$ cat config.mk
export PLATFORM = asap7
export DESIGN_NAME = stream_mux_n
export DESIGN_NICKNAME = d
export VERILOG_FILES = /design/src/rtl/stream_mux_pkg.sv /design/src/rtl/stream_reg.sv /design/src/rtl/stream_mux_n.sv
export SDC_FILE = /design/constraint.sdc
export NUM_CORES = 1
export LEC_CHECK = 0
export ABC_AREA = 0
export BUFFER_PORTS_ARGS = -buffer_cell BUFx2_ASAP7_75t_R
export CORE_ASPECT_RATIO = 0.7
export CORE_MARGIN = 2.5
export CORE_UTILIZATION = 46
export CORNER = TC
export DETAILED_ROUTE_END_ITERATION = 7
export GPL_TIMING_DRIVEN = 1
export PLACE_DENSITY = 0.83
export SLEW_MARGIN = 15
export SYNTH_ARGS = -nofsm -noshare
export SYNTH_HDL_FRONTEND = slang
export SYNTH_SLANG_ARGS = --single-unit
export TNS_END_PERCENT = 10
$ cat constraint.sdc
# times in ps, capacitances in fF
create_clock -name clk -period 280 [get_ports clk]
set_input_delay 70 -clock clk [delete_from_list [all_inputs] [get_ports clk]]
set_output_delay 70 -clock clk [all_outputs]
set_load 1 [all_outputs]
$ cat src/rtl/stream_mux_pkg.sv
// Shared types and helpers for the packet-atomic N:1 stream multiplexer.
// The slice helper works on a bus padded to the widest legal configuration.
package stream_mux_pkg;

    typedef enum logic {
        IDLE = 1'b0,
        LOCK = 1'b1
    } state_t;

    localparam int MAX_CH  = 16;
    localparam int MAX_W   = 64;
    localparam int MAX_BUS = MAX_CH * MAX_W;

    // Returns channel idx of a bus of width-bit lanes, LSB-aligned; the caller truncates.
    function automatic logic [MAX_W-1:0] slice_at(
        input logic [MAX_BUS-1:0] bus,
        input int unsigned        idx,
        input int unsigned        width
    );
        logic [MAX_BUS-1:0] shifted;
        shifted = bus >> (idx * width);
        return shifted[MAX_W-1:0];
    endfunction

endpackage

$ cat src/rtl/stream_reg.sv
// Single-stage valid/ready register slice carrying data plus an end-of-packet flag.
// Accepts a new beat whenever the slot is empty or being drained this cycle.
module stream_reg #(
    parameter int WIDTH = 8
) (
    input  logic             clk,
    input  logic             rst,
    input  logic [WIDTH-1:0] in_data,
    input  logic             in_valid,
    input  logic             in_last,
    output logic             in_ready,
    output logic [WIDTH-1:0] out_data,
    output logic             out_valid,
    output logic             out_last,
    input  logic             out_ready
);

    assign in_ready = !out_valid || out_ready;

    always_ff @(posedge clk) begin
        if (rst) begin
            // NOTE: payload registers are reset too so the output bus is known after reset,
            // even though out_valid alone qualifies it.
            out_valid <= 1'b0;
            out_last  <= 1'b0;
            out_data  <= '0;
        end else if (in_valid && in_ready) begin
            out_valid <= 1'b1;
            out_last  <= in_last;
            out_data  <= in_data;
        end else if (out_ready) begin
            out_valid <= 1'b0;
        end
    end

endmodule

$ cat src/rtl/stream_mux_n.sv
// N-to-1 stream multiplexer that locks onto one channel for a whole packet.
// Selection happens only in IDLE, costing one bubble cycle per packet.
module stream_mux_n
    import stream_mux_pkg::*;
#(
    parameter int N_CH  = 4,
    parameter int WIDTH = 8,
    parameter int SEL_W = $clog2(N_CH)
) (
    input  logic                  clk,
    input  logic                  rst,
    input  logic [SEL_W-1:0]      sel,
    input  logic [N_CH*WIDTH-1:0] in_data,
    input  logic [N_CH-1:0]       in_valid,
    input  logic [N_CH-1:0]       in_last,
    output logic [N_CH-1:0]       in_ready,
    output logic [WIDTH-1:0]      out_data,
    output logic                  out_valid,
    output logic                  out_last,
    input  logic                  out_ready,
    output logic                  busy,
    output logic [SEL_W-1:0]      cur_sel
);

    state_t             state;
    logic [SEL_W-1:0]   cur_sel_q;
    logic               sel_ok;
    logic               lock_valid;
    logic               reg_ready;
    logic               xfer;
    logic [WIDTH-1:0]   sel_data;
    logic [MAX_BUS-1:0] bus_ext;

    // Out-of-range selects exist only when N_CH is not a power of two.
    assign sel_ok     = int'(sel) < N_CH;
    assign lock_valid = (state == LOCK) && in_valid[cur_sel_q];
    assign xfer       = lock_valid && reg_ready && !rst;

    always_comb begin
        bus_ext                   = '0;
        bus_ext[N_CH*WIDTH-1:0]   = in_data;
    end

    assign sel_data = WIDTH'(slice_at(bus_ext, int'(cur_sel_q), WIDTH));

    always_comb begin
        // NOTE: every bit gets a default before the conditional write, so no latch is inferred.
        in_ready = '0;
        if (state == LOCK && !rst) begin
            in_ready[cur_sel_q] = reg_ready;
        end
    end

    always_ff @(posedge clk) begin
        // NOTE: sequential state uses non-blocking assignments so all flops update together.
        if (rst) begin
            state     <= IDLE;
            cur_sel_q <= '0;
        end else begin
            case (state)
                IDLE: begin
                    if (sel_ok && in_valid[sel]) begin
                        cur_sel_q <= sel;
                        state     <= LOCK;
                    end
                end
                LOCK: begin
                    if (xfer && in_last[cur_sel_q]) begin
                        state <= IDLE;
                    end
                end
                default: state <= IDLE;
            endcase
        end
    end

    assign busy    = (state == LOCK);
    assign cur_sel = cur_sel_q;

    stream_reg #(
        .WIDTH(WIDTH)
    ) u_out_reg (
        .clk      (clk),
        .rst      (rst),
        .in_data  (sel_data),
        .in_valid (lock_valid),
        .in_last  (in_last[cur_sel_q]),
        .in_ready (reg_ready),
        .out_data (out_data),
        .out_valid(out_valid),
        .out_last (out_last),
        .out_ready(out_ready)
    );

endmodule

==> results of run 1 <==
cells by family (layout without fill, tap and decap cells):
group           Yosys count  after routing  synth area share (%)
compound gates           44             44                 30.69
buf+inv                  33            102                 13.78
flops                    13             13                 25.42
simple gates             50             50                 30.11
stage by stage:
step	power (uW)	TNS [ps]	area, um2
floorplan	139.5	0	14.92
CTS	212.0	-23.53	21.33
finish	212.7	-20.06	21.39
global route	219.8	-73.91	21.39
global placement	163.1	0	20.24
detailed placement	164.6	0	20.24
cell type report:
| type | count | area share [%] |
|---|---|---|
| well taps | 32 | 4.363 |
| flip-flops and latches | 13 | 17.72 |
| repair buffers | 74 | 27.74 |
| clock buffers | 4 | 1.977 |
| multi-input cells | 94 | 43.22 |
| inverters | 24 | 4.976 |
worst max-delay path by stage:
stage                        start               endpoint  slack (ps)  cells past startpoint
3_5_place_dp           in_valid[0]  u_out_reg.out_data[2]           7                      7
6_report       u_out_reg.out_valid            in_ready[1]          -7                      5
2_1_floorplan           cur_sel[1]     u_out_reg.out_last          12                      7
5_1_grt        u_out_reg.out_valid            in_ready[1]         -14                      5
4_1_cts        u_out_reg.out_valid            in_ready[3]          -7                      5
3_3_place_gp           in_valid[2]  u_out_reg.out_data[7]          11                      7
routing by layer:
metal	GRT usage (%)	vias up	share of wire [%]
M2	8.719	649	31
M3	7.802	104	37
M5	4.113	0	13
M7	0	-	0
M6	0	0	0
M4	4.961	41	19
M1	-	595	-
repair_timing:
action,in CTS,in global routing
setup buffers,3,0
pin swaps,6,4
setup endpoints to repair,4,12
gates resized for setup,9,2
placed cells by master (no fill, tap or decap), types with 8 or more instances in the layout:
cell      instances
INVx1            23
OA211x2          15
OA21x2           10
BUFx2            60
AO21x1           16
DFFHQNx1         13
BUFx3            12
AND2x2           18
NAND2x1          15
OR2x2             8
worst reg2reg max path, delay by kind of cell, from the launching register on:
kind,cells,stage delay [ps]
flops,1,62
buf+inv,3,73
simple gates,3,72
compound gates,2,63
power by group through the flow:
stage	Sequential, uW	Combinational, uW	Clock (uW)
floorplan	71.5	68.0	0
global placement	72.6	90.6	0
detailed placement	72.7	91.9	0
CTS	69.9	97.0	45.1
global route	70.4	102	47.2
finish	70.0	97.1	45.6
state kept, by name, summed over array words and instances (netlist names):
name                 cells
busy                     1
cur_sel                  2
u_out_reg.out_data       8
u_out_reg.out_last       1
u_out_reg.out_valid      1
==> summary.md, run 1 <==
| Metric | Value |
|---|---|
| Yosys Warn Count | 1 |
| Switch Pwr | 63.95 uW |
| Register bit count reported by yosys | 13 |
| Multi-input logic area | 9.244 um2 |
| Chip width | 11.81 um |
| RR Endpoint | u_out_reg.out_data[7] |
| Worst Setup End Kind | primary output |
| Top cell type's share of synthesized area | 25.42% |
| Logic pwr share | 45.6% |
| WS Path Type | reg2out |
| Hold path start | rst |
| Lkg Pwr | 0.01998 uW |
| Hold Violations, Final | 0 |
| Vias per cell | 5.763 |
| Routability cong. | 0.5020 |
| CP arrival | 217 ps |
| HPWL after DPL | 412.6 um |
| Most common cell in the synthesized netlist | INVx1 |
| Drt first pass iters | 2 |
| Post-route minimum period | 287.0 ps |
| CP most frequent cell | OR3x1 |
| Final setup vio count | 4 |
| Clock buffer depth | 2 |
| Peak supply drop | 2676 uV |
| Fin Clk Skew | 2.012 ps |
| Area contributors post-synth | DFFHQNx1 25%, OA211x2 12%, AND2x2 11%, AO21x1 9.4%, NAND2x1 8.8% |
| Hold Crit Class | in2reg |
| Vias in the first global route | 1,465 |
| Worst Setup Slack, final | -7.034 ps |
| Gr usage total | 5.059% |
| Pin count of the biggest net entering global routing | 14 |
| Status | finished, violations left |
| FF/Latch Area | 3.791 um2 |
| Crit-path leading delay family | simple AND/OR/NAND/NOR gates |
| Die height | 9.764 um |
| Global-route wire length before repair | 729 um |
| Net Sw Frac | 30.06% |
| Worst slew pin tran | 38.28 ps |
| Post-DR wirelength/cell | 1.954 um |
| Num Clock Sinks | 13 |
| Core Util, Final | 73.35% |
| Area growth from synthesis to layout | 43.41% |
| Max-slew violations | 0 |
| Total gr overflow | 0 |
| Residual DRC | 0 |
| WP buf/inv | 2 |
| Netlist cell types | 19 |
| Fmax | 3484 MHz |
| Cell Chain, Critical Path | NOR2x1 -> OR3x1 -> OR3x1 -> INVx1 -> BUFx3 |
| Final ANT Viol Nets | 0 |
| IO Port Bufs | 61 |
| TritonCTS Buffers | 3 |
| DR iter-0 viols | 39 |
| Slowest stage delay, CP | 60 ps |
| FFs w/ async S/R, synth | 0% |
| Core ar. | 29.16 um2 |
| Dominant register cell in the synthesized netlist | DFFHQNx1 |
| Hold_buf cts | 0 |
| M3 Wirelength | 173 um |
| Rows | 16 |
| Flop-to-flop setup slack | -0.7 ps |
| Clock network fraction of design power | 21.4% |
| Vias | 1,389 |
| Antenna cells | 0 |
| PwrDens | 9946 mW/mm2 |
| Worst reg2reg path depth | 8 |
| Pre-CTS setup slack | 6.857 ps |
| Final Cycle Share | 102.5% |
| WL final | 471 um |
| Internal | 148.8 uW |
| Hold Path Cell Cnt | 2 |
| CTS tree | built |
| Mapped Cells | 140 |
| Length of routed M4 wiring | 91 um |
| Seq/Total Area, Yosys | 25.42% |
| Skew-Pair Late Insertion Delay | 43 ps |
| Hold EP | u_out_reg.out_valid |
| Worst-path clk slew | 25 ps |
| Violated checks | negative setup slack |
| Critical Path Start Type | flop |
| Maxcap violations | 0 |
| Critical Path Slowest Stage Cell | DFFHQNx1 |
| Worst hold slack | 37.69 ps |
| I/O pin total | 62 |
| Slew HR | 88.04% |
| Die ar. | 115.3 um2 |
| Filler-free cell count of the finished design | 241 |
| Fin nets | 255 |
| Syn Nets | 185 |
| Share of cells above drive strength 1 | 62.68% |
| Worst endpoint required time | 210 ps |
| DP Cell Count | 234 |
| Initial Util | 51.15% |
| Worst-path fanout max | 3 |
| M2 WL | 146 um |
| H-tree depth | 1 |
| Yosys top cell by area | DFFHQNx1 |
| Clk root buf | BUFx2 |
| Seq pwr share | 32.9% |
| Netlist Area Pre-Place | 14.92 um2 |
| Fill cells | 161 |
| RSZ-0062 raised after global routing | yes |
| Post-synth top cells | 23 x INVx1, 18 x AND2x2, 16 x AO21x1 |
| Avg Cell Area, Syn | 0.1065 um2 |
| Critical R2R Launch | cur_sel[0] |
Note: power is estimated with default switching activity, not from simulation.
==> run 2, diff against run 1 <==
--- a/config.mk
+++ b/config.mk
@@ -9,11 +9,11 @@
 export BUFFER_PORTS_ARGS = -buffer_cell BUFx2_ASAP7_75t_R
 export CORE_ASPECT_RATIO = 0.7
 export CORE_MARGIN = 2.5
-export CORE_UTILIZATION = 46
+export CORE_UTILIZATION = 40
 export CORNER = TC
 export DETAILED_ROUTE_END_ITERATION = 7
 export GPL_TIMING_DRIVEN = 1
-export PLACE_DENSITY = 0.83
+export PLACE_DENSITY = 0.74
 export SLEW_MARGIN = 15
 export SYNTH_ARGS = -nofsm -noshare
 export SYNTH_HDL_FRONTEND = slang
==> run 2 against run 1 <==
The flow still finishes with violations (negative setup slack); die area is 7.9% higher; first-iteration DRC count is 10% higher; register-to-register slack better by 13 ps; final cell count is 1.2% higher; cell area is 2.1% lower; non-clock buffer count is 1 lower; power is 8.1% lower; fmax is 0.40% higher; sequential cell count stayed put; clock power is 28% lower; critical path type unchanged; core utilization is 14 points lower; critical path depth stayed put.
==> summary.md, run 2 (same netlist as run 1, synthesis figures left out) <==
| Metric | Value |
|---|---|
| Status | finished, violations left (unchanged) |
| Violated checks | negative setup slack (unchanged) |
| H-tree depth | 1 (unchanged) |
| M3 Wirelength | 161 um (was 173 um) |
| Flop-to-flop setup slack | 12 ps (was -0.7 ps) |
| Share of cells above drive strength 1 | 62.50% (was 62.68%) |
| Final Cycle Share | 102.1% (was 102.5%) |
| Power Total | 195.6 uW (was 212.7 uW) |
| M2 WL | 156 um (was 146 um) |
| Most common cell after layout, fill and taps aside | BUFx2 (unchanged) |
| Initial Util | 42.41% (was 51.15%) |
| Final ANT Viol Nets | 0 (unchanged) |
| RR Endpoint | u_out_reg.out_last (was u_out_reg.out_data[7]) |
| Cell Chain, Critical Path | NOR2x1 -> OR3x1 -> OR3x1 -> INVx1 -> BUFx3 (unchanged) |
| Hold Violations, Final | 0 (unchanged) |
| WL final | 444 um (was 471 um) |
| FF/Latch Area | 3.805 um2 (was 3.791 um2) |
| Seq pwr share | 35.7% (was 32.9%) |
| Sum of negative setup slack | -17.34 ps (was -20.06 ps) |
| Max reg flops | 8 (unchanged) |
| Core ar. | 35.17 um2 (was 29.16 um2) |
| CP arrival | 216 ps (was 217 ps) |
| Chip width | 12.30 um (was 11.81 um) |
| Worst slew pin tran | 39.75 ps (was 38.28 ps) |
| I/O pin total | 62 (unchanged) |
| Clock network fraction of design power | 16.7% (was 21.4%) |
| Gr usage total | 4.293% (was 5.059%) |
| Logic pwr share | 47.6% (was 45.6%) |
| Lkg Pwr | 0.01909 uW (was 0.01998 uW) |
| Fin Clk Skew | 2.265 ps (was 2.012 ps) |
| Pre-CTS setup slack | 9.602 ps (was 6.857 ps) |
| Rows | 18 (was 16) |
| Worst hold slack | 42.69 ps (was 37.69 ps) |
| Worst Setup End Kind | primary output (unchanged) |
| Worst Setup Slack, final | -5.898 ps (was -7.034 ps) |
| Skew-Pair Late Insertion Delay | 42 ps (was 43 ps) |
| RSZ-0062 raised after global routing | yes (unchanged) |
| Clk root buf | BUFx2 (unchanged) |
| Fin nets | 254 (was 255) |
| Critical path endpoint | in_ready[2] (was in_ready[1]) |
| Net Sw Frac | 30.97% (was 30.06%) |
| Residual DRC | 0 (unchanged) |
| Pin count of the biggest net entering global routing | 17 (was 14) |
| Global-route wire length before repair | 669 um (was 729 um) |
| Total gr overflow | 0 (unchanged) |
| CTS tree | built (unchanged) |
| HPWL after DPL | 393.1 um (was 412.6 um) |
| Antenna cells | 0 (unchanged) |
| Hold Crit Class | in2reg (unchanged) |
| IO Port Bufs | 61 (unchanged) |
| Slowest stage delay, CP | 60 ps (about the same) |
| Worst-path clk slew | 24 ps (was 25 ps) |
| Critical Path Slowest Stage Cell | DFFHQNx1 (unchanged) |
| PwrDens | 9341 mW/mm2 (was 9946 mW/mm2) |
| Maxcap violations | 0 (unchanged) |
| Peak supply drop | 2604 uV (was 2676 uV) |
| CP startpoint | u_out_reg.out_valid (unchanged) |
| Drt first pass iters | 2 (unchanged) |
| Hold_buf cts | 0 (unchanged) |
| Routability cong. | 0.5044 (was 0.5020) |
| Core Util, Final | 59.54% (was 73.35%) |
| Internal | 135.0 uW (was 148.8 uW) |
| TritonCTS Buffers | 3 (unchanged) |
| Length of routed M4 wiring | 90 um (was 91 um) |
| Critical Path Start Type | flop (unchanged) |
| Critical R2R Launch | cur_sel[0] (unchanged) |
| Worst-path fanout max | 3 (unchanged) |
| Switch Pwr | 60.57 uW (was 63.95 uW) |
| Post-route minimum period | 285.9 ps (was 287.0 ps) |
| Vias in the first global route | 1,344 (was 1,465) |
| CP most frequent cell | OR3x1 (unchanged) |
| Area growth from synthesis to layout | 40.37% (was 43.41%) |
| Crit-path leading delay family | simple AND/OR/NAND/NOR gates (unchanged) |
| Fill cells | 210 (was 161) |
| Fmax | 3498 MHz (was 3484 MHz) |
| Die height | 10.11 um (was 9.764 um) |
| Post-DR wirelength/cell | 1.820 um (was 1.954 um) |
| Slew HR | 87.58% (was 88.04%) |
| WP buf/inv | 2 (unchanged) |
| Max-slew violations | 0 (unchanged) |
| Vias per cell | 5.652 (was 5.763) |
| Final setup vio count | 3 (was 4) |
| Multi-input logic area | 9.069 um2 (was 9.244 um2) |
| WS Path Type | reg2out (unchanged) |
| Worst reg2reg path depth | 7 (was 8) |
| Worst endpoint required time | 210 ps (about the same) |
| Crit. path cell count | 5 (unchanged) |
| Num Clock Sinks | 13 (unchanged) |
| Most frequent cells in the layout | 62 x BUFx2, 23 x INVx1, 18 x AND2x2 (was 60 x BUFx2, 23 x INVx1, 18 x AND2x2) |
| Clock buffer depth | 2 (unchanged) |
| Vias | 1,379 (was 1,389) |
| Register with the highest flop count | u_out_reg.out_data (unchanged) |
| Die ar. | 124.3 um2 (was 115.3 um2) |
| DR iter-0 viols | 43 (was 39) |
run 2: cell type report:
class                      count  area share [%]
tap                           36           5.014
multi-input combinational     94           43.31
timing repair buffer          73           27.02
inverter                      24           5.084
sequential                    13           18.18
clock buffer                   4           1.393
run 2: per-stage QoR:
stage,std cells,area [um2]
detailed placement,236,20.24
global placement,236,20.24
CTS,243,20.85
global route,244,20.94
finish,244,20.94
floorplan,140,14.92
run 2: power by group through the flow:
stage          combinational (uW)  clock (uW)  sequential (uW)
2_1_floorplan                68.0           0             71.5
3_3_place_gp                 89.5           0             73.4
3_5_place_dp                 90.2           0             73.4
4_1_cts                      93.7        32.8             69.8
6_report                     93.1        32.7             69.8
5_1_grt                      98.0        34.9             70.2
run 2: repair_timing:
action | in CTS | in global routing
setup buffers | 3 | 1
setup endpoints to repair | 5 | 4
pin swaps | 5 | 3
gates resized for setup | 4 | 0
run 2: worst register-to-register path: cells and delay by family, from the launching register on:
family          cells  stage delay, ps
compound gates      3              85
buf+inv             2              54
flops               1              66
simple gates        2              55
run 2: how the worst min path moves through the flow:
| stage | startpoint | endpoint | cells past startpoint |
|---|---|---|---|
| 2_1_floorplan | rst | u_out_reg.out_valid | 1 |
| 3_3_place_gp | u_out_reg.out_valid | u_out_reg.out_valid | 3 |
| 3_5_place_dp | u_out_reg.out_data[3] | u_out_reg.out_data[3] | 2 |
| 4_1_cts | rst | u_out_reg.out_valid | 2 |
| 5_1_grt | rst | u_out_reg.out_valid | 2 |
| 6_report | rst | u_out_reg.out_valid | 2 |
run 2: routing by layer:
layer	GRT usage, %	part of all wire [%]	up-vias
M7	0	0	-
M6	0	0	0
M5	2.389	8.1	2
M4	4.534	20	32
M3	6.907	36	95
M2	7.694	35	657
M1	-	-	593
